The PDK used here is ASAP7 with modified .lib files: the timing, capacitance and power values were changed, while the .lef, .gds and wire RC files are unchanged. All results below are for the modified .lib, and differ from what the original PDK gives.

### src/rtl/seq_borrow_skip_subtractor_if.sv
// Operand/result handshake bundle for the borrow-skip subtractor.
// slave = subtractor side, master = producer/consumer side.
interface seq_borrow_skip_subtractor_if #(
    parameter int WIDTH = 16
);
    logic             in_valid;
    logic             in_ready;
    logic [WIDTH-1:0] a;
    logic [WIDTH-1:0] b;
    logic             bin;
    logic             out_valid;
    logic             out_ready;
    logic [WIDTH-1:0] diff;
    logic             bout;
    logic             overflow;

    modport slave (
        input  in_valid, a, b, bin, out_ready,
        output in_ready, out_valid, diff, bout, overflow
    );

    modport master (
        output in_valid, a, b, bin, out_ready,
        input  in_ready, out_valid, diff, bout, overflow
    );
endinterface

### src/rtl/seq_borrow_skip_subtractor.sv
// Multi-cycle borrow-skip subtractor: diff = a - b - bin, one 4-bit block per clock.
// Optional macro SKIP_STATS_EN adds skip_cnt, the number of blocks that took the skip path.
module seq_borrow_skip_subtractor #(
    parameter int WIDTH = 16
) (
    input  logic clk,
    input  logic rst,
    seq_borrow_skip_subtractor_if.slave bus
`ifdef SKIP_STATS_EN
    ,
    output logic [$clog2(WIDTH/4+1)-1:0] skip_cnt
`endif
);
    localparam int NBLK = WIDTH / 4;
    localparam int IW   = (NBLK > 1) ? $clog2(NBLK) : 1;

    typedef enum logic [1:0] {
        IDLE,
        CALC,
        DONE
    } state_t;

    state_t           state;
    logic [IW-1:0]    idx;
    logic [WIDTH-1:0] a_r;
    logic [WIDTH-1:0] b_r;
    logic             brw;
    logic [WIDTH-1:0] diff_r;
    logic             bout_r;
    logic             ovf_r;
    logic             valid_r;

    logic [3:0]       ab;
    logic [3:0]       bb;
    logic [3:0]       d;
    logic             br;
    logic             p;
    logic             blk_bout;

    assign bus.in_ready  = (state == IDLE);
    assign bus.out_valid = valid_r;
    assign bus.diff      = diff_r;
    assign bus.bout      = bout_r;
    assign bus.overflow  = ovf_r;

    // Current block: rippled difference bits plus skip-path borrow-out
    always_comb begin
        ab = a_r[idx*4 +: 4];
        bb = b_r[idx*4 +: 4];
        br = brw;
        d  = '0;
        for (int k = 0; k < 4; k++) begin
            d[k] = ab[k] ^ bb[k] ^ br;
            br   = (~ab[k] & bb[k]) | (~(ab[k] ^ bb[k]) & br);
        end
        p        = &(~(ab ^ bb));
        blk_bout = p ? brw : br;
    end

    // Control FSM and all registered results
    always_ff @(posedge clk) begin
        if (rst) begin
            state   <= IDLE;
            idx     <= '0;
            a_r     <= '0;
            b_r     <= '0;
            brw     <= 1'b0;
            diff_r  <= '0;
            bout_r  <= 1'b0;
            ovf_r   <= 1'b0;
            valid_r <= 1'b0;
`ifdef SKIP_STATS_EN
            skip_cnt <= '0;
`endif
        end else begin
            unique case (state)
                IDLE: begin
                    if (bus.in_valid) begin
                        a_r    <= bus.a;
                        b_r    <= bus.b;
                        brw    <= bus.bin;
                        diff_r <= '0;
                        idx    <= '0;
`ifdef SKIP_STATS_EN
                        skip_cnt <= '0;
`endif
                        state  <= CALC;
                    end
                end
                CALC: begin
                    diff_r[idx*4 +: 4] <= d;
                    brw <= blk_bout;
                    idx <= idx + 1'b1;
`ifdef SKIP_STATS_EN
                    skip_cnt <= skip_cnt + {{($bits(skip_cnt)-1){1'b0}}, p};
`endif
                    if (idx == IW'(NBLK - 1)) begin
                        bout_r  <= blk_bout;
                        ovf_r   <= (a_r[WIDTH-1] != b_r[WIDTH-1]) &&
                                   (d[3] != a_r[WIDTH-1]);
                        valid_r <= 1'b1;
                        state   <= DONE;
                    end
                end
                DONE: begin
                    if (bus.out_ready) begin
                        valid_r <= 1'b0;
                        state   <= IDLE;
                    end
                end
                default: state <= IDLE;
            endcase
        end
    end
endmodule

### src/flat_wrapper.sv
// flat-port wrapper written by rule: the top's interface ports become plain ports
module seq_borrow_skip_subtractor_flat 
#(
    parameter int WIDTH = 16
)
  (clk, rst, bus_in_valid, bus_a, bus_b, bus_bin, bus_out_ready, bus_in_ready, bus_out_valid, bus_diff, bus_bout, bus_overflow);
  seq_borrow_skip_subtractor_if #(.WIDTH(WIDTH)) bus_i ();
  input  logic clk;
  input  logic rst;
  input wire logic [$bits(bus_i.in_valid)-1:0] bus_in_valid;
  input wire logic [$bits(bus_i.a)-1:0] bus_a;
  input wire logic [$bits(bus_i.b)-1:0] bus_b;
  input wire logic [$bits(bus_i.bin)-1:0] bus_bin;
  input wire logic [$bits(bus_i.out_ready)-1:0] bus_out_ready;
  output wire logic [$bits(bus_i.in_ready)-1:0] bus_in_ready;
  output wire logic [$bits(bus_i.out_valid)-1:0] bus_out_valid;
  output wire logic [$bits(bus_i.diff)-1:0] bus_diff;
  output wire logic [$bits(bus_i.bout)-1:0] bus_bout;
  output wire logic [$bits(bus_i.overflow)-1:0] bus_overflow;
  assign bus_i.in_valid = bus_in_valid;
  assign bus_i.a = bus_a;
  assign bus_i.b = bus_b;
  assign bus_i.bin = bus_bin;
  assign bus_i.out_ready = bus_out_ready;
  assign bus_in_ready = bus_i.in_ready;
  assign bus_out_valid = bus_i.out_valid;
  assign bus_diff = bus_i.diff;
  assign bus_bout = bus_i.bout;
  assign bus_overflow = bus_i.overflow;
  seq_borrow_skip_subtractor #(.WIDTH(WIDTH)) u_core (.clk(clk), .rst(rst), .bus(bus_i));
endmodule
### config.mk
export PLATFORM = asap7
export DESIGN_NAME = seq_borrow_skip_subtractor_flat
export DESIGN_NICKNAME = d
export VERILOG_FILES = /design/src/rtl/seq_borrow_skip_subtractor_if.sv /design/src/rtl/seq_borrow_skip_subtractor.sv /design/src/flat_wrapper.sv
export SDC_FILE = /design/constraint.sdc
export NUM_CORES = 1
export LEC_CHECK = 0
export ABC_AREA = 1
export BUFFER_PORTS_ARGS = -buffer_cell BUFx4_ASAP7_75t_R
export CAP_MARGIN = 0
export CELL_PAD_IN_SITES_DETAIL_PLACEMENT = 0
export CELL_PAD_IN_SITES_GLOBAL_PLACEMENT = 1
export CORE_MARGIN = 1.2
export CORE_UTILIZATION = 49
export CORNER = TC
export DETAILED_ROUTE_END_ITERATION = 16
export PLACE_DENSITY = 0.95
export SYNTH_ARGS = -nofsm -noshare
export SYNTH_HDL_FRONTEND = slang
export SYNTH_SLANG_ARGS = --single-unit
export TC_NLDM_LIB_FILES = /design/modified/asap7sc7p5t_AO_RVT_TT_nldm_211120.lib /design/modified/asap7sc7p5t_INVBUF_RVT_TT_nldm_220122.lib /design/modified/asap7sc7p5t_OA_RVT_TT_nldm_211120.lib /design/modified/asap7sc7p5t_SIMPLE_RVT_TT_nldm_211120.lib /design/modified/asap7sc7p5t_SEQ_RVT_TT_nldm_220123.lib
### constraint.sdc
# times in ps, capacitances in fF
create_clock -name clk -period 790 [get_ports clk]
set_clock_uncertainty 15 [all_clocks]
set_input_delay 158 -clock clk [delete_from_list [all_inputs] [get_ports clk]]
set_output_delay 158 -clock clk [all_outputs]
set_load 5 [all_outputs]
### asap7_excerpts/config.mk
# From asap7/config.mk (excerpt)
# A value set with ?= is a default, which the design's own settings replace.
export DONT_USE_CELLS          = *x1p*_ASAP7* *xp*_ASAP7*
export DONT_USE_CELLS          += SDF* ICG*
export PLACE_DENSITY ?= 0.60
export MIN_ROUTING_LAYER       ?= M2
export MIN_CLK_ROUTING_LAYER   ?= M4
export MAX_ROUTING_LAYER       ?= M7
### asap7_excerpts/tech.lef
# From asap7/lef/asap7_tech_1x_201209.lef (excerpt)
LAYER M1
  TYPE ROUTING ;
  DIRECTION VERTICAL ;
  PITCH 0.036 ;
  WIDTH 0.018 ;
END M1
LAYER M2
  TYPE ROUTING ;
  DIRECTION HORIZONTAL ;
  WIDTH 0.018 ;
  PITCH 0.045 0.036 ;
END M2
LAYER M3
  TYPE ROUTING ;
  DIRECTION VERTICAL ;
  PITCH 0.036 ;
  WIDTH 0.018 ;
END M3
LAYER M4
  TYPE ROUTING ;
  DIRECTION HORIZONTAL ;
  PITCH 0.048 ;
  WIDTH 0.024 ;
END M4
LAYER M5
  TYPE ROUTING ;
  DIRECTION VERTICAL ;
  PITCH 0.048 ;
  WIDTH 0.024 ;
END M5
LAYER M6
  TYPE ROUTING ;
  DIRECTION HORIZONTAL ;
  PITCH 0.064 ;
  WIDTH 0.032 ;
END M6
LAYER M7
  TYPE ROUTING ;
  DIRECTION VERTICAL ;
  PITCH 0.064 ;
  WIDTH 0.032 ;
  TYPE ROUTING ;
  DIRECTION VERTICAL ;
END M7
# From asap7/lef/asap7sc7p5t_28_R_1x_220121a.lef (excerpt)
SITE asap7sc7p5t
  CLASS CORE ;
  SIZE 0.054 BY 0.270 ;
END asap7sc7p5t
### asap7_excerpts/setRC.tcl
# From asap7/setRC.tcl (excerpt)
# kohm/um and fF/um, for estimates until the routed wires are extracted.
set_layer_rc -layer M2 -resistance 4.62311E-02 -capacitance 1.84542E-01
set_layer_rc -layer M3 -resistance 3.63251E-02 -capacitance 1.53955E-01
set_layer_rc -layer M4 -resistance 2.03083E-02 -capacitance 1.89434E-01
set_layer_rc -layer M5 -resistance 1.93005E-02 -capacitance 1.71593E-01
set_layer_rc -layer M6 -resistance 1.18619E-02 -capacitance 1.76146E-01
set_layer_rc -layer M7 -resistance 1.25311E-02 -capacitance 1.47030E-01
set_wire_rc -signal -resistance 3.23151E-02 -capacitance 1.73323E-01
set_wire_rc -clock -resistance 5.13971E-02 -capacitance 1.44549E-01
### asap7_excerpts/modified/cells.lib
/* modified .lib (not the original values) */
/* Excerpt of the modified library that the flow read. It holds, for a selection of cell families,
   the type with the most instances after synthesis (run 1). Some cells of the worst setup path
   after layout (run 1) are included. Some of that path's arcs have their delay table, with only the
   index points near the path's slews and loads. Of an arc's conditions, only those that set its
   delay on the path are kept. The other tables are samples, cut to their first index points. All
   files have the units and conditions of the first. Other cells, attributes and tables are omitted.
   */
/* /design/modified/asap7sc7p5t_AO_RVT_TT_nldm_211120.lib (modified) */
library (asap7sc7p5t_AO_RVT_TT_nldm_211120) {
  delay_model : table_lookup;
  capacitive_load_unit (1,ff);
  leakage_power_unit : "1pW";
  time_unit : "1ps";
  voltage_unit : "1V";
  nom_voltage : 0.7;
  lu_table_template (delay_template_7x7_x1) {
    variable_1 : input_net_transition;
    variable_2 : total_output_net_capacitance;
  }
  power_lut_template (power_template_7x7_x1) {
    variable_1 : input_transition_time;
    variable_2 : total_output_net_capacitance;
  }
  cell (AO21x1_ASAP7_75t_R) {
    area : 0.08748;
    pin (Y) {
      direction : output;
      function : "(A1 * A2) + (B)";
      max_capacitance : 46.08;
      timing () {
        related_pin : "B";
        timing_sense : positive_unate;
        timing_type : combinational;
        when : "(!A1 * A2)";
        cell_fall (delay_template_7x7_x1) {
          index_1 ("20, 40, 80");
          index_2 ("0.72, 1.44, 2.88");
          values ( \
            "19.2016, 21.5659, 25.6782", \
            "22.5745, 25.0186, 29.1977", \
            "27.4162, 29.9736, 34.284" \
          );
        }
      }
    }
    pin (A1) {
      direction : input;
      capacitance : 0.539344;
    }
    pin (A2) {
      direction : input;
      capacitance : 0.552919;
    }
    pin (B) {
      direction : input;
      capacitance : 0.553615;
    }
  }
  cell (AOI21x1_ASAP7_75t_R) {
    area : 0.11664;
    leakage_power () {
      value : 186.63;
    }
    pin (Y) {
      direction : output;
      function : "(!A1 * !B) + (!A2 * !B)";
      max_capacitance : 23.04;
      internal_power () {
        related_pin : "B";
        when : "(!A1 * !A2)";
        rise_power (power_template_7x7_x1) {
          index_1 ("5, 10");
          index_2 ("0.36, 0.72");
          values ( \
            "0.253657, 0.257604", \
            "0.247912, 0.252821" \
          );
        }
      }
    }
    pin (A1) {
      direction : input;
      capacitance : 1.07914;
    }
    pin (A2) {
      direction : input;
      capacitance : 0.93439;
    }
    pin (B) {
      direction : input;
      capacitance : 1.10034;
    }
  }
}
/* /design/modified/asap7sc7p5t_INVBUF_RVT_TT_nldm_220122.lib (modified) */
library (asap7sc7p5t_INVBUF_RVT_TT_nldm_211120) {
  lu_table_template (delay_template_7x7_x1) {
    variable_1 : input_net_transition;
    variable_2 : total_output_net_capacitance;
  }
  cell (BUFx12f_ASAP7_75t_R) {
    area : 0.26244;
    leakage_power () {
      value : 810.36;
    }
    pin (Y) {
      direction : output;
      function : "A";
      max_capacitance : 368.64;
      timing () {
        related_pin : "A";
        timing_sense : positive_unate;
        timing_type : combinational;
        cell_rise (delay_template_7x7_x1) {
          index_1 ("5, 10, 20");
          index_2 ("5.76, 11.52, 23.04");
          values ( \
            "15.7936, 18.4862, 23.1628", \
            "17.6394, 20.3289, 25.0104", \
            "21.0018, 23.6783, 28.3632" \
          );
        }
      }
    }
    pin (A) {
      direction : input;
      capacitance : 2.4366;
    }
  }
  cell (INVx1_ASAP7_75t_R) {
    area : 0.04374;
    leakage_power () {
      value : 58.321;
    }
    pin (Y) {
      direction : output;
      function : "!A";
      max_capacitance : 46.08;
      timing () {
        related_pin : "A";
        timing_sense : negative_unate;
        timing_type : combinational;
        cell_fall (delay_template_7x7_x1) {
          index_1 ("20, 40, 80, 160");
          index_2 ("0.72, 1.44, 2.88");
          values ( \
            "7.07427, 9.36201, 12.8812", \
            "9.2883, 12.4758, 17.2082", \
            "12.1502, 16.6025, 23.2376", \
            "15.7629, 21.8672, 31.0558" \
          );
        }
      }
    }
    pin (A) {
      direction : input;
      capacitance : 0.743914;
    }
  }
}
/* /design/modified/asap7sc7p5t_OA_RVT_TT_nldm_211120.lib (modified) */
library (asap7sc7p5t_OA_RVT_TT_nldm_211120) {
  lu_table_template (delay_template_7x7_x1) {
    variable_1 : input_net_transition;
    variable_2 : total_output_net_capacitance;
  }
  power_lut_template (power_template_7x7_x1) {
    variable_1 : input_transition_time;
    variable_2 : total_output_net_capacitance;
  }
  cell (OAI21x1_ASAP7_75t_R) {
    area : 0.11664;
    leakage_power () {
      value : 128.878;
    }
    pin (Y) {
      direction : output;
      function : "(!A1 * !A2) + (!B)";
      max_capacitance : 46.08;
      timing () {
        related_pin : "B";
        timing_sense : negative_unate;
        timing_type : combinational;
        when : "(!A1 * A2)";
        cell_fall (delay_template_7x7_x1) {
          index_1 ("20, 40, 80");
          index_2 ("0.72, 1.44, 2.88");
          values ( \
            "9.43768, 11.4048, 14.7235", \
            "12.1437, 14.7771, 19.0475", \
            "15.6966, 19.2586, 25.0666" \
          );
        }
      }
      internal_power () {
        related_pin : "B";
        when : "(!A1 * A2)";
        rise_power (power_template_7x7_x1) {
          index_1 ("5, 10, 20");
          index_2 ("0.72, 1.44");
          values ( \
            "0.370617, 0.374598", \
            "0.359822, 0.367031", \
            "0.355131, 0.357238" \
          );
        }
      }
    }
    pin (A1) {
      direction : input;
      capacitance : 1.21252;
    }
    pin (A2) {
      direction : input;
      capacitance : 1.03822;
    }
    pin (B) {
      direction : input;
      capacitance : 1.36325;
    }
  }
}
/* /design/modified/asap7sc7p5t_SIMPLE_RVT_TT_nldm_211120.lib (modified) */
library (asap7sc7p5t_SIMPLE_RVT_TT_nldm_211120) {
  lu_table_template (delay_template_7x7_x1) {
    variable_1 : input_net_transition;
    variable_2 : total_output_net_capacitance;
  }
  cell (AND2x2_ASAP7_75t_R) {
    area : 0.08748;
    leakage_power () {
      value : 187.233;
    }
    pin (Y) {
      direction : output;
      function : "(A * B)";
      max_capacitance : 92.16;
    }
    pin (A) {
      direction : input;
      capacitance : 0.531659;
    }
    pin (B) {
      direction : input;
      capacitance : 0.578954;
    }
  }
  cell (AND2x4_ASAP7_75t_R) {
    area : 0.1458;
    pin (Y) {
      direction : output;
      function : "(A * B)";
      max_capacitance : 184.32;
      timing () {
        related_pin : "A";
        timing_sense : positive_unate;
        timing_type : combinational;
        cell_fall (delay_template_7x7_x1) {
          index_1 ("80, 160");
          index_2 ("2.88, 5.76, 11.52");
          values ( \
            "43.0089, 46.6144, 52.4407", \
            "57.373, 61.2969, 67.4742" \
          );
        }
      }
    }
    pin (A) {
      direction : input;
      capacitance : 1.1251;
    }
    pin (B) {
      direction : input;
      capacitance : 1.08506;
    }
  }
  cell (FAx1_ASAP7_75t_R) {
    area : 0.20412;
    leakage_power () {
      value : 311.918;
    }
    pin (CON) {
      direction : output;
      function : "(!A * !B) + (!A * !CI) + (!B * !CI)";
      max_capacitance : 46.08;
      timing () {
        related_pin : "CI";
        timing_sense : negative_unate;
        timing_type : combinational;
        when : "(!A * B)";
        cell_rise (delay_template_7x7_x1) {
          index_1 ("5, 10, 20, 40");
          index_2 ("0.72, 1.44");
          values ( \
            "24.4585, 32.1536", \
            "26.4954, 34.1584", \
            "30.4792, 38.2573", \
            "38.9172, 46.9707" \
          );
        }
      }
    }
    pin (SN) {
      direction : output;
      function : "(A * B * !CI) + (A * !B * CI) + (!A * B * CI) + (!A * !B * !CI)";
      max_capacitance : 46.08;
    }
    pin (A) {
      direction : input;
      capacitance : 1.62599;
    }
    pin (B) {
      direction : input;
      capacitance : 1.77707;
    }
    pin (CI) {
      direction : input;
      capacitance : 1.33007;
    }
  }
  cell (NAND2x1_ASAP7_75t_R) {
    area : 0.08748;
    leakage_power () {
      value : 124.993;
    }
    pin (Y) {
      direction : output;
      function : "(!A) + (!B)";
      max_capacitance : 46.08;
      timing () {
        related_pin : "A";
        timing_sense : negative_unate;
        timing_type : combinational;
        cell_rise (delay_template_7x7_x1) {
          index_1 ("10, 20");
          index_2 ("1.44, 2.88");
          values ( \
            "13.7901, 19.0337", \
            "17.0666, 22.3752" \
          );
        }
      }
    }
    pin (A) {
      direction : input;
      capacitance : 1.03969;
    }
    pin (B) {
      direction : input;
      capacitance : 1.03985;
    }
  }
  cell (NOR2x1_ASAP7_75t_R) {
    area : 0.08748;
    leakage_power () {
      value : 100.117;
    }
    pin (Y) {
      direction : output;
      function : "(!A * !B)";
      max_capacitance : 46.08;
      timing () {
        related_pin : "A";
        timing_sense : negative_unate;
        timing_type : combinational;
        cell_rise (delay_template_7x7_x1) {
          index_1 ("5, 10, 20");
          index_2 ("0.72, 1.44");
          values ( \
            "7.12204, 9.27502", \
            "8.27587, 10.4459", \
            "10.1078, 12.5224" \
          );
        }
      }
    }
    pin (A) {
      direction : input;
      capacitance : 0.901224;
    }
    pin (B) {
      direction : input;
      capacitance : 0.915462;
    }
  }
}
/* /design/modified/asap7sc7p5t_SEQ_RVT_TT_nldm_220123.lib (modified) */
library (asap7sc7p5t_SEQ_RVT_TT_nldm_220123) {
  lu_table_template (delay_template_7x7) {
    variable_1 : input_net_transition;
    variable_2 : total_output_net_capacitance;
  }
  power_lut_template (passive_power_template_7x1) {
    variable_1 : input_transition_time;
  }
  cell (DFFHQNx1_ASAP7_75t_R) {
    area : 0.2916;
    leakage_power () {
      value : 307.848;
    }
    pin (QN) {
      direction : output;
      function : "IQN";
      max_capacitance : 46.08;
      timing () {
        related_pin : "CLK";
        timing_sense : non_unate;
        timing_type : rising_edge;
        cell_fall (delay_template_7x7) {
          index_1 ("40, 80");
          index_2 ("11.52, 23.04");
          values ( \
            "137.568, 188.693", \
            "147.94, 199.065" \
          );
        }
      }
    }
    pin (CLK) {
      direction : input;
      capacitance : 0.408273;
      internal_power () {
        when : "(!D * !QN)";
        fall_power (passive_power_template_7x1) {
          index_1 ("5, 10, 20");
          values ( \
            "0.545145, 0.541885, 0.536281" \
          );
        }
      }
    }
    pin (D) {
      direction : input;
      capacitance : 0.480587;
    }
    ff (IQN,IQNN) {
      clocked_on : "CLK";
      next_state : "!D";
    }
  }
}
The following results are with the modified .lib, not the original.
# [Use of the excerpt's cells after synthesis (run 1)]
[synth_cell_usage] cell="DFFHQNx1" n=56 total_area_um2=16.330
[synth_cell_usage] cell="AOI21x1" n=45 total_area_um2=5.249
[synth_cell_usage] cell="OAI21x1" n=43 total_area_um2=5.016
[synth_cell_usage] cell="INVx1" n=42 total_area_um2=1.837
[synth_cell_usage] cell="NOR2x1" n=31 total_area_um2=2.712
[synth_cell_usage] cell="NAND2x1" n=18 total_area_um2=1.575
[synth_cell_usage] cell="BUFx12f" n=9 total_area_um2=2.362
[synth_cell_usage] cell="AO21x1" n=9 total_area_um2=0.787
[synth_cell_usage] cell="FAx1" n=4 total_area_um2=0.816
[synth_cell_usage] cell="AND2x2" n=2 total_area_um2=0.175
[synth_cell_usage] cell="AND2x4" n=1 total_area_um2=0.146
[synth_cell_usage] cell="other types (15)" n=51 total_area_um2=6.736
[synth_cell_usage] cell="total" n=311 total_area_um2=43.740

# [Cell delays on the worst setup path of the routed design (run 1)]
# Extracted parasitics: loads include the wires, and delays are computed at the effective capacitance, not at the whole load.
[layout_launch] kind="register -> register" launch_clk_at_ps=58.8
[layout_arcs] cell="DFFHQNx1" pins="CLK to QN" edges="rise to fall" wire_delay_in_ps=0.0 input_transition_ps=44.0 load_fF=14.17 arc_delay_ps=149.9 out_arrival_ps=208.7
[layout_arcs] cell="NAND2x2" pins="A to Y" edges="fall to rise" wire_delay_in_ps=0.8 input_transition_ps=149.8 load_fF=14.40 arc_delay_ps=76.6 out_arrival_ps=286.0
[layout_arcs] cell="OAI22x1" pins="B2 to Y" edges="rise to fall" wire_delay_in_ps=1.8 input_transition_ps=93.5 load_fF=0.70 arc_delay_ps=15.5 out_arrival_ps=303.3
[layout_arcs] cell="AO21x1" pins="B to Y" edges="fall to fall" wire_delay_in_ps=0.1 input_transition_ps=20.4 load_fF=1.45 arc_delay_ps=21.6 out_arrival_ps=325.0
[layout_arcs] cell="FAx1" pins="CI to CON" edges="fall to rise" wire_delay_in_ps=0.1 input_transition_ps=11.7 load_fF=0.78 arc_delay_ps=27.7 out_arrival_ps=352.8
[layout_arcs] cell="INVx1" pins="A to Y" edges="rise to fall" wire_delay_in_ps=0.0 input_transition_ps=45.9 load_fF=1.36 arc_delay_ps=12.7 out_arrival_ps=365.5
[layout_arcs] cell="FAx1" pins="CI to CON" edges="fall to rise" wire_delay_in_ps=0.1 input_transition_ps=14.0 load_fF=0.81 arc_delay_ps=29.1 out_arrival_ps=394.7
[layout_arcs] cell="INVx1" pins="A to Y" edges="rise to fall" wire_delay_in_ps=0.1 input_transition_ps=46.8 load_fF=1.45 arc_delay_ps=13.1 out_arrival_ps=407.9
[layout_arcs] cell="FAx1" pins="CI to CON" edges="fall to rise" wire_delay_in_ps=0.1 input_transition_ps=14.7 load_fF=0.82 arc_delay_ps=29.5 out_arrival_ps=437.5
[layout_arcs] cell="INVx1" pins="A to Y" edges="rise to fall" wire_delay_in_ps=0.0 input_transition_ps=47.1 load_fF=1.39 arc_delay_ps=12.9 out_arrival_ps=450.5
[layout_arcs] cell="FAx1" pins="CI to SN" edges="fall to fall" wire_delay_in_ps=0.1 input_transition_ps=14.3 load_fF=3.33 arc_delay_ps=116.7 out_arrival_ps=567.2
[layout_arcs] cell="AND2x4" pins="A to Y" edges="fall to fall" wire_delay_in_ps=0.2 input_transition_ps=132.5 load_fF=4.37 arc_delay_ps=54.3 out_arrival_ps=621.7
[layout_arcs] cell="NAND2x1" pins="A to Y" edges="fall to rise" wire_delay_in_ps=0.2 input_transition_ps=17.3 load_fF=1.56 arc_delay_ps=16.6 out_arrival_ps=638.6
[layout_arcs] cell="OAI21x1" pins="B to Y" edges="rise to fall" wire_delay_in_ps=0.1 input_transition_ps=21.2 load_fF=0.74 arc_delay_ps=9.6 out_arrival_ps=648.3
[layout_capture] arrival_time_ps=648.4 required_ps=840.7 setup_slack_ps=192.3

The following results are with the modified .lib, not the original.
==> results.sh, run 1 <==
export IMPL_run_status="finished, final reports clean"
export IMPL_crit_chain="NAND2x2 > OAI22x1 > AO21x1 > FAx1 > INVx1 > FAx1 > INVx1 > FAx1 > INVx1 > FAx1 > AND2x4 > NAND2x1 > OAI21x1"
export IMPL_grt_overflow_total=0
export IMPL_comb_power_share=0.297
export IMPL_design_power_total_uw=185
export IMPL_initialDrtViolationCount=33
export IMPL_fmax_ghz=1.67
export IMPL_avgRoutedWirePerCell_um=1.55
export IMPL_detailroute_wirelength_m4_um=53
export IMPL_clock_sinks=56
export IMPL_cp_max_fo=11
export IMPL_wl_um=658
export IMPL_place_port_buffers=56
export IMPL_crit_family="adder cells"
export IMPL_synth_cell_types=26
export IMPL_layout_area_overhead_vs_synth_pct=11.1
export IMPL_postSynth_topFlopCell="DFFHQNx1_ASAP7_75t_R"
export IMPL_die_height_um=11.8
export IMPL_post_dp_hpwl_um=540
export IMPL_max_cap_violations=0
export IMPL_nets=397
export IMPL_clock_tree_from_tritoncts="built"
export IMPL_asyncSetResetFlopFracSynth=0
export IMPL_worst_slew_pin_transition_ps=183
export IMPL_global_route_usage_total=0.0607
export IMPL_pwr_share_seq=0.496
export IMPL_cts_post_setup_buffers_inserted=0
export IMPL_post_synth_instance_area_um2=43.7
export IMPL_synth_top_cells_by_area="DFFHQNx1_ASAP7_75t_R (37%), AOI21x1_ASAP7_75t_R (12%), OAI21x1_ASAP7_75t_R (11%)"
export IMPL_die_area_um2=140
export IMPL_synth_seq_area_share=0.373
export IMPL_clock_tree_root_cell="BUFx2_ASAP7_75t_R"
export IMPL_initial_utilization=0.507
export IMPL_p_per_area_nw_per_um2=3800
export IMPL_max_stage_delay_ps=150
export IMPL_cts_buffers_inserted=5
export IMPL_final_layout_size_suffix_gt1_frac=0.258
export IMPL_timing_critical_path_from_type="register"
export IMPL_timing_reg2reg_setup_slack_ps=192
export IMPL_setup_violations=0
export IMPL_postCtsResizedCells=0
export IMPL_die_w_um=11.8
export IMPL_synth_avg_cell_area_um2=0.141
export IMPL_critPathCapture="u_core.bus.diff[11]"
export IMPL_timing_max_transition_violations_final=0
export IMPL_grt_pass1_vias=2555
export IMPL_cp_arrival_ps=648
export IMPL_m2_length_um=259
export IMPL_num_antenna_cells=0
export IMPL_hold_viol_final=0
export IMPL_power_leakage_uw=0.0484
export IMPL_worst_r2r_path_depth=13
export IMPL_reg2reg_from="u_core.idx[0]"
export IMPL_ys_ff_latch=56
export IMPL_num_fill_cells=476
export IMPL_post_route_min_period_ps=598
export IMPL_yosys_area_top_type_share=0.373
export IMPL_timing_slew_headroom=0.427
export IMPL_num_io_pins=57
export IMPL_power_switching_fraction=0.320
export IMPL_internal_pwr_total_uw=126
export IMPL_worstSetupPathType="register to register"
export IMPL_grt_first_pass_wirelength_um=1120
export IMPL_worstSkewPairLatency_ps=61
export IMPL_ir_drop_worst_vdd_v=0.00108
export IMPL_gp_routability_congestion=0.555
export IMPL_crit_reg2reg_capture="u_core.bus.diff[11]"
export IMPL_endpoint_kind="register"
export IMPL_synth_warning_count=1
export IMPL_cts_root_to_sink_buffers=2
export IMPL_routed_via_density=6.01
export IMPL_pin_count_of_the_biggest_net_entering_global_routing=65
export IMPL_count_of_tritonroute_iterations_in_the_first_routing_pass=2
export IMPL_cp_buffers_inverters=3
export IMPL_synthDominantAreaCellType="DFFHQNx1_ASAP7_75t_R"
export IMPL_type_of_the_worst_min_delay_path="register to register"
export IMPL_cpMostUsedCell="FAx1_ASAP7_75t_R"
export IMPL_hold_buffers=0
export IMPL_fin_worst_hold_slack_ps=47.1
export IMPL_worstSetupPathDepth=13
export IMPL_remaining_drc_errors=0
export IMPL_fp_row_count=34
export IMPL_cts_max_level=2
export IMPL_fin_crit_sh=0.757
export IMPL_dr_total_vias=2555
export IMPL_final_setup_tns_ps=0
export IMPL_synth_net_count=352
export IMPL_critPathSlowestCell="DFFHQNx1_ASAP7_75t_R"
export IMPL_postRouteAntennaNets=0
export IMPL_worst_ep_required_time_ps=841
export IMPL_p_switching_uw=59.1
export IMPL_clk_pin_slew_ps=47
export IMPL_routed_wl_m3_um=311
export IMPL_worst_setup_path_startpoint="u_core.idx[0]"
export IMPL_pwr_share_clk=0.207
export IMPL_rsz0062_at_grt="no"
export IMPL_synthesis_instances=311
export IMPL_placeableCoreArea_um2=86.3
-- layout make-up --
cell class / count / area [um^2] / area share
multi-input combinational: 188 / 21.5 / 0.442
inverter: 48 / 2.35 / 0.0483
clock inverter: 1 / 0.0583 / 0.00120
tap: 68 / 1.98 / 0.0408
timing repair buffer: 57 / 5.80 / 0.119
sequential: 56 / 16.3 / 0.336
clock buffer: 7 / 0.583 / 0.0120
-- synth_stat cells (2+ instances only) --
cell type,number
NOR2x1_ASAP7_75t_R,31
OAI21x1_ASAP7_75t_R,43
FAx1_ASAP7_75t_R,4
NAND2x2_ASAP7_75t_R,4
BUFx3_ASAP7_75t_R,4
OA211x2_ASAP7_75t_R,4
NOR3x1_ASAP7_75t_R,7
NOR2x2_ASAP7_75t_R,3
AO21x1_ASAP7_75t_R,9
BUFx12f_ASAP7_75t_R,9
AOI21x1_ASAP7_75t_R,45
AOI211x1_ASAP7_75t_R,2
NAND2x1_ASAP7_75t_R,18
BUFx6f_ASAP7_75t_R,5
INVx3_ASAP7_75t_R,3
DFFHQNx1_ASAP7_75t_R,56
OAI22x1_ASAP7_75t_R,8
AND2x2_ASAP7_75t_R,2
INVx1_ASAP7_75t_R,42
OA21x2_ASAP7_75t_R,6
-- placed cells by master, fill, tap and decap left out, types with 6 or more instances in the layout --
master                 n
NAND2x1_ASAP7_75t_R   18
OAI22x1_ASAP7_75t_R    8
OAI21x1_ASAP7_75t_R   43
NOR2x1_ASAP7_75t_R    31
INVx1_ASAP7_75t_R     42
DFFHQNx1_ASAP7_75t_R  56
AO21x1_ASAP7_75t_R     9
BUFx2_ASAP7_75t_R      6
BUFx4_ASAP7_75t_R     56
OA21x2_ASAP7_75t_R     6
AOI21x1_ASAP7_75t_R   45
NOR3x1_ASAP7_75t_R     7
-- how the worst min path moves through the flow --
stage / startpoint / to / slack, ps / cells past startpoint
6_report: u_core.bus.diff[14] / u_core.bus.diff[14] / 47 / 1
5_1_grt: u_core.bus.diff[14] / u_core.bus.diff[14] / 50 / 1
4_1_cts: u_core.bus.diff[14] / u_core.bus.diff[14] / 48 / 1
3_5_place_dp: u_core.bus.diff[14] / u_core.bus.diff[14] / 51 / 1
3_3_place_gp: u_core.bus.diff[14] / u_core.bus.diff[14] / 50 / 1
2_1_floorplan: u_core.a_r[12] / u_core.a_r[12] / 48 / 1
-- cell families after synthesis --
kind of cell    count (synthesis)  share of synthesized area
compound gates                117                      0.312
simple gates                   67                      0.161
flops                          56                      0.373
fa+ha+maj                       4                     0.0187
buf+inv                        67                      0.135
-- stage by stage --
step / instance area, um^2 / setup WS, ps / cells / util
5_1_grt: 48.6 / 169 / 425 / 0.564
4_1_cts: 48.6 / 190 / 425 / 0.564
6_report: 48.6 / 192 / 425 / 0.564
3_3_place_gp: 48.0 / 206 / 417 / 0.556
2_1_floorplan: 43.7 / 290 / 311 / -
3_5_place_dp: 48.0 / 193 / 417 / 0.556
-- power groups by stage --
stage          registers (uW)  clock network [uW]  logic, uW
4_1_cts                  91.7                38.9       55.3
3_5_place_dp             95.3                   0       55.2
5_1_grt                  92.1                41.0       57.5
6_report                 91.6                38.3       54.8
3_3_place_gp             95.3                   0       54.7
2_1_floorplan            93.8                   0       52.4
-- flip-flops by register name (all words and copies together), names as in the netlist --
signal and cells:
u_core.a_r 16, u_core.b_r 16, u_core.bus.diff 16, u_core.idx 2, u_core.state 2, u_core.brw 1
u_core.bus.bout 1, u_core.bus.out_valid 1, u_core.bus.overflow 1
-- per-layer routing --
metal,part of all wire,track usage,up-vias
M1,-,-,1085
M2,0.39,0.132,1339
M3,0.47,0.118,98
M4,0.081,0.0237,33
M5,0.052,0.0230,0
M6,0,0,0
M7,0,0,-
Power figures use the tool's default switching activity.
==> run 2, diff against run 1 <==
Settings changed: ABC_AREA 1 to 0, CORE_UTILIZATION 49 to 44, PLACE_DENSITY 0.95 to 0.9.
Clock period 790 ps to 615 ps, I/O delays scaled along.
The following results are with the modified .lib, not the original.
==> run 2 against run 1 <==
Against the previous run:
- first-iteration DRC count is 61% higher
- clock power is 82% higher
- critical path depth is 1 higher
- via count is 1.1% higher
- flip-flop and latch count stayed put
- sequential power is 26% higher
- register-to-register slack worse by 130 ps
- global-route usage hardly changed
- synthesized cell count is 3.2% lower
- worst hold slack worse by 1.6 ps
==> results.sh, run 2 <==
export IMPL_num_antenna_cells=0
export IMPL_cts_buffers_inserted=5
export IMPL_mostFrequentLayoutCell="BUFx4_ASAP7_75t_R"
export IMPL_worstSkewPairLatency_ps=62
export IMPL_worst_setup_path_startpoint="u_core.idx[1]"
export IMPL_reg2reg_from="u_core.idx[1]"
export IMPL_clock_sinks=56
export IMPL_layout_area_overhead_vs_synth_pct=15.1
export IMPL_power_leakage_uw=0.0464
export IMPL_worst_ep_required_time_ps=667
export IMPL_dr_total_vias=2584
export IMPL_worstSetupPathType="register to register"
export IMPL_routed_via_density=6.48
export IMPL_asyncSetResetFlopFracSynth=0
export IMPL_synth_avg_cell_area_um2=0.128
export IMPL_max_cap_violations=0
export IMPL_nets=371
export IMPL_detailroute_wirelength_m4_um=54
export IMPL_cp_max_fo=22
export IMPL_gp_routability_congestion=0.564
export IMPL_synth_seq_area_share=0.423
export IMPL_fin_worst_hold_slack_ps=45.5
export IMPL_timing_max_transition_violations_final=0
export IMPL_synth_net_count=342
export IMPL_cts_root_to_sink_buffers=2
export IMPL_hold_buffers=0
export IMPL_clock_tree_from_tritoncts="built"
export IMPL_initialDrtViolationCount=53
export IMPL_worst_slew_pin_transition_ps=238
export IMPL_synthesis_instances=301
export IMPL_yosys_area_top_type_share=0.423
export IMPL_crit_reg2reg_capture="u_core.bus.overflow"
export IMPL_synth_top_cells_by_area="DFFHQNx1_ASAP7_75t_R (42%), OA211x2_ASAP7_75t_R (13%), NAND2x1_ASAP7_75t_R (6.6%)"
export IMPL_remaining_drc_errors=0
export IMPL_type_of_the_worst_min_delay_path="input port to register"
export IMPL_die_w_um=11.8
export IMPL_grt_first_pass_wirelength_um=1110
export IMPL_avgRoutedWirePerCell_um=1.69
export IMPL_initial_utilization=0.453
export IMPL_grt_overflow_total=0
export IMPL_cts_max_level=2
export IMPL_timing_reg2reg_setup_slack_ps=58
export IMPL_final_setup_tns_ps=0
export IMPL_fin_cells=399
export IMPL_worst_r2r_path_depth=14
export IMPL_place_port_buffers=56
export IMPL_ys_ff_latch=56
export IMPL_rsz0062_at_grt="no"
export IMPL_m2_length_um=287
export IMPL_clk_pin_slew_ps=53
export IMPL_die_area_um2=138
export IMPL_design_power_total_uw=250
export IMPL_postRouteAntennaNets=0
export IMPL_cts_post_setup_buffers_inserted=0
export IMPL_setup_violations=0
export IMPL_ir_drop_worst_vdd_v=0.00175
export IMPL_synth_top_cells_by_count="DFFHQNx1_ASAP7_75t_R (56), OA211x2_ASAP7_75t_R (44), INVx1_ASAP7_75t_R (43), NAND2x1_ASAP7_75t_R (29), BUFx2_ASAP7_75t_R (26)"
export IMPL_placeableCoreArea_um2=85.3
export IMPL_wl_um=673
export IMPL_pin_count_of_the_biggest_net_entering_global_routing=57
export IMPL_postSynth_topFlopCell="DFFHQNx1_ASAP7_75t_R"
export IMPL_fmax_ghz=1.79
export IMPL_synthDominantAreaCellType="DFFHQNx1_ASAP7_75t_R"
export IMPL_timing_slew_headroom=0.256
export IMPL_critPathCapture="u_core.bus.overflow"
export IMPL_num_io_pins=57
export IMPL_p_per_area_nw_per_um2=5620
export IMPL_die_height_um=11.8
export IMPL_run_status="finished, final reports clean"
export IMPL_routed_wl_m3_um=309
export IMPL_global_route_usage_total=0.0608
export IMPL_timing_critical_path_from_type="register"
export IMPL_clock_tree_root_cell="BUFx2_ASAP7_75t_R"
export IMPL_synth_cell_types=28
export IMPL_layout_cell_area_non_filler_um2=44.4
export IMPL_fp_row_count=34
export IMPL_dpl_instance_area_um2=43.4
export IMPL_grt_pass1_vias=2451
export IMPL_endpoint_kind="register"
export IMPL_count_of_tritonroute_iterations_in_the_first_routing_pass=3
export IMPL_synth_most_common_cell="DFFHQNx1_ASAP7_75t_R"
export IMPL_postCtsResizedCells=0
export IMPL_post_synth_instance_area_um2=38.6
export IMPL_fin_crit_sh=0.906
export IMPL_placedCellCount=391
export IMPL_final_layout_size_suffix_gt1_frac=0.435
export IMPL_cp_arrival_ps=609
export IMPL_post_dp_hpwl_um=508
export IMPL_most_common_layout_cells="BUFx4_ASAP7_75t_R (56), DFFHQNx1_ASAP7_75t_R (55), OA211x2_ASAP7_75t_R (44)"
export IMPL_post_route_min_period_ps=557
export IMPL_synth_warning_count=1
export IMPL_hold_viol_final=0
-- run 2: area by class of cell --
class	instances	area, um^2
multi-input cells	164	17.1
clock buffers	6	0.802
clock inverters	2	0.175
repair buffers	58	5.95
inverters	45	2.03
well taps	68	1.98
flip-flops and latches	56	16.3
fillers	487	40.8
-- run 2: per-stage QoR --
stage | setup slack (ps) | utilization
after CTS | 56.4 | 0.521
final | 57.8 | 0.521
after detailed placement | 60.8 | 0.510
after global routing | 29.9 | 0.521
after floorplan | 103 | -
after global placement | 66.7 | 0.510
-- run 2: worst min-delay path by stage --
stage                            start                    to  slack (ps)  cells past startpoint
detailed placement          u_core.brw            u_core.brw          56                      1
CTS                                rst  u_core.bus.out_valid          45                      2
floorplan                   u_core.brw            u_core.brw          51                      1
global route                       rst  u_core.bus.out_valid          43                      2
global placement    u_core.bus.diff[4]    u_core.bus.diff[4]          56                      2
finish                             rst  u_core.bus.out_valid          45                      2
-- run 2: cells by family (layout without fill, tap and decap cells) --
group / after synthesis / after routing / share of synthesized area
AOI/OAI and AO/OA: 82 / 82 / 0.237
DFF: 56 / 56 / 0.423
adders and majority gates: 4 / 4 / 0.0212
buffers and inverters: 81 / 111 / 0.133
and+or+nand+nor: 78 / 78 / 0.186
-- run 2: routing by layer --
layer | GRT usage | vias up | part of all wire
M1 | - | 1053 | -
M2 | 0.142 | 1350 | 0.43
M3 | 0.119 | 149 | 0.46
M4 | 0.0207 | 32 | 0.080
M5 | 0.0144 | 0 | 0.031
M6 | 0 | 0 | 0
M7 | 0 | - | 0
-- run 2: worst max-delay path, stage by stage (launching register included) --
cell and delay [ps]:
DFFHQNx2_ASAP7_75t_R 128, BUFx6f_ASAP7_75t_R 44, NAND2x1_ASAP7_75t_R 11, OA211x2_ASAP7_75t_R 27
AO21x1_ASAP7_75t_R 19, FAx1_ASAP7_75t_R 28, INVx1_ASAP7_75t_R 13, FAx1_ASAP7_75t_R 29
INVx1_ASAP7_75t_R 13, FAx1_ASAP7_75t_R 29, INVx1_ASAP7_75t_R 13, FAx1_ASAP7_75t_R 96
AND3x1_ASAP7_75t_R 38, OR3x1_ASAP7_75t_R 32, OA211x2_ASAP7_75t_R 27
-- run 2: power breakdown --
| part | internal [uW] | total, uW | switching (uW) |
|---|---|---|---|
| Sequential | 110 | 115 | 5.32 |
| Combinational | 38.3 | 64.5 | 26.1 |
| Clock | 36.3 | 69.8 | 33.5 |
| Total | 185 | 250 | 64.9 |
==> run 3, diff against run 2 <==
--- a/config.mk
+++ b/config.mk
@@ -15,4 +15,5 @@
 export CORNER = TC
 export DETAILED_ROUTE_END_ITERATION = 16
+export GPL_TIMING_DRIVEN = 0
 export PLACE_DENSITY = 0.9
 export SYNTH_ARGS = -nofsm -noshare
==> constraint.sdc (replaced) <==
# times in ps, capacitances in fF
create_clock -name clk -period 615 [get_ports clk]
set_clock_uncertainty 15 [all_clocks]
set_input_delay 92.25 -clock clk [delete_from_list [all_inputs] [get_ports clk]]
set_output_delay 92.25 -clock clk [all_outputs]
set_load 5 [all_outputs]
The following results are with the modified .lib, not the original.
==> run 3 against run 2 <==
Against the previous run:
- total power is 6.3% lower
- sequential power barely moved
- via count up 6.8%
- sequential share of layout area decreased by 2.0 points
- flip-flop and latch count unchanged
- largest cell class unchanged
- clock power down 29%
- core utilization grew 2.9 points
- critical path type unchanged
- first-iteration DRC count grew 21%
- die area is the same
==> results.sh, run 3 (synthesized netlist as in run 2, its figures left out) <==
export IMPL_ir_drop_worst_vdd_v=0.00142
export IMPL_timing_slew_headroom=0.672
export IMPL_cts_root_to_sink_buffers=2
export IMPL_worstSetupPathType="register to register"
export IMPL_hold_buffers=0
export IMPL_rsz0062_at_grt="no"
export IMPL_cts_post_setup_buffers_inserted=0
export IMPL_cp_max_fo=10
export IMPL_grt_first_pass_wirelength_um=1210
export IMPL_post_route_min_period_ps=547
export IMPL_global_route_usage_total=0.0670
export IMPL_postRouteAntennaNets=0
export IMPL_hold_viol_final=0
export IMPL_cp_arrival_ps=600
export IMPL_p_per_area_nw_per_um2=4990
export IMPL_fin_worst_hold_slack_ps=17.8
export IMPL_count_of_tritonroute_iterations_in_the_first_routing_pass=4
export IMPL_postCtsResizedCells=0
export IMPL_dr_total_vias=2760
export IMPL_cts_buffers_inserted=5
export IMPL_wl_um=736
export IMPL_avgRoutedWirePerCell_um=1.70
export IMPL_clock_sinks=56
export IMPL_worst_slew_pin_transition_ps=105
export IMPL_die_height_um=11.8
export IMPL_fmax_ghz=1.83
export IMPL_post_dp_hpwl_um=573
export IMPL_setup_violations=0
export IMPL_clock_tree_root_cell="BUFx2_ASAP7_75t_R"
export IMPL_timing_max_transition_violations_final=0
export IMPL_clock_tree_from_tritoncts="built"
export IMPL_worst_ep_required_time_ps=667
export IMPL_grt_pass1_vias=2630
export IMPL_num_antenna_cells=0
export IMPL_die_area_um2=138
export IMPL_endpoint_kind="register"
export IMPL_placeableCoreArea_um2=85.3
export IMPL_clk_pin_slew_ps=47
export IMPL_reg2reg_from="u_core.idx[1]"
export IMPL_gp_routability_congestion=0.547
export IMPL_max_cap_violations=0
export IMPL_initialDrtViolationCount=64
export IMPL_timing_critical_path_from_type="register"
export IMPL_initial_utilization=0.453
export IMPL_final_setup_tns_ps=0
export IMPL_post_layout_utilization_of_the_core=0.550
export IMPL_grt_overflow_total=0
export IMPL_place_port_buffers=56
export IMPL_routed_via_density=6.37
export IMPL_final_layout_size_suffix_gt1_frac=0.485
export IMPL_worst_r2r_path_depth=15
export IMPL_power_leakage_uw=0.0506
export IMPL_die_w_um=11.8
export IMPL_remaining_drc_errors=0
export IMPL_worstSkewPairLatency_ps=61
export IMPL_most_common_layout_cells="BUFx4_ASAP7_75t_R (56), DFFHQNx1_ASAP7_75t_R (56), OA211x2_ASAP7_75t_R (44)"
export IMPL_type_of_the_worst_min_delay_path="input port to register"
export IMPL_num_io_pins=57
export IMPL_crit_reg2reg_capture="u_core.bus.diff[15]"
export IMPL_critPathCapture="u_core.bus.diff[15]"
export IMPL_worst_setup_path_startpoint="u_core.idx[1]"
export IMPL_run_status="finished, final reports clean"
export IMPL_fin_crit_sh=0.890
export IMPL_timing_reg2reg_setup_slack_ps=68
export IMPL_nets=405
export IMPL_pin_count_of_the_biggest_net_entering_global_routing=18
export IMPL_layout_area_overhead_vs_synth_pct=21.6
export IMPL_cts_max_level=2
export IMPL_fp_row_count=34
[run 3: cell count changes in the layout (fill, tap and decap cells not counted), sizes merged]
cell and delta:
BUF +34
[run 3: power by group]
part	total (uW)	internal, uW	switching, uW	leakage, uW
sequential	114	110	3.91	0.0168
clock	49.9	18.9	31.0	0.000686
combinational	70.1	41.4	28.7	0.0331
[run 3: worst min path at each step]
stage	slack, ps	startpoint	to	cells past startpoint
final	18	rst	u_core.state[1]	2
after global placement	54	u_core.brw	u_core.brw	1
after floorplan	51	u_core.brw	u_core.brw	1
after global routing	14	rst	u_core.state[1]	2
after detailed placement	56	u_core.brw	u_core.brw	1
after CTS	17	rst	u_core.state[1]	2
[run 3: worst max-delay path, cell delays in order (launching register included)]
cell and delay (ps):
DFFHQNx1_ASAP7_75t_R 77, BUFx3_ASAP7_75t_R 31, BUFx2_ASAP7_75t_R 38, AND2x2_ASAP7_75t_R 31
AO21x1_ASAP7_75t_R 18, OA21x2_ASAP7_75t_R 20, FAx1_ASAP7_75t_R 30, INVx1_ASAP7_75t_R 13
FAx1_ASAP7_75t_R 29, INVx1_ASAP7_75t_R 13, FAx1_ASAP7_75t_R 29, INVx1_ASAP7_75t_R 13
FAx1_ASAP7_75t_R 96, AND2x2_ASAP7_75t_R 50, AO32x1_ASAP7_75t_R 27, BUFx6f_ASAP7_75t_R 17
[run 3: layout make-up]
type	instances	area, um^2
Inverter	45	2.03
Clock buffer	6	0.510
Timing Repair Buffer	56	5.72
Sequential cell	56	16.3
Fill cell	492	38.3
Buffer	36	3.09
Multi-Input combinational cell	164	17.1
Clock inverter	2	0.131
Tap cell	68	1.98
[run 3: through the flow]
step                cell area (um^2)  setup slack [ps]  std cells  total power, uW
global route                    46.9              46.4        433              241
finish                          46.9              67.8        433              234
CTS                             46.9              68.2        433              235
detailed placement              46.3              74.0        425              189
global placement                46.3              72.2        425              189
floorplan                       38.6               103        301              171
[run 3: metal layers]
layer / routed length [um] / GRT usage / vias to the layer above
M7: 0 / 0 / -
M6: 0 / 0 / 0
M5: 30 / 0.0216 / 0
M4: 63 / 0.0236 / 30
M3: 329 / 0.126 / 164
M2: 312 / 0.157 / 1443
M1: - / - / 1123
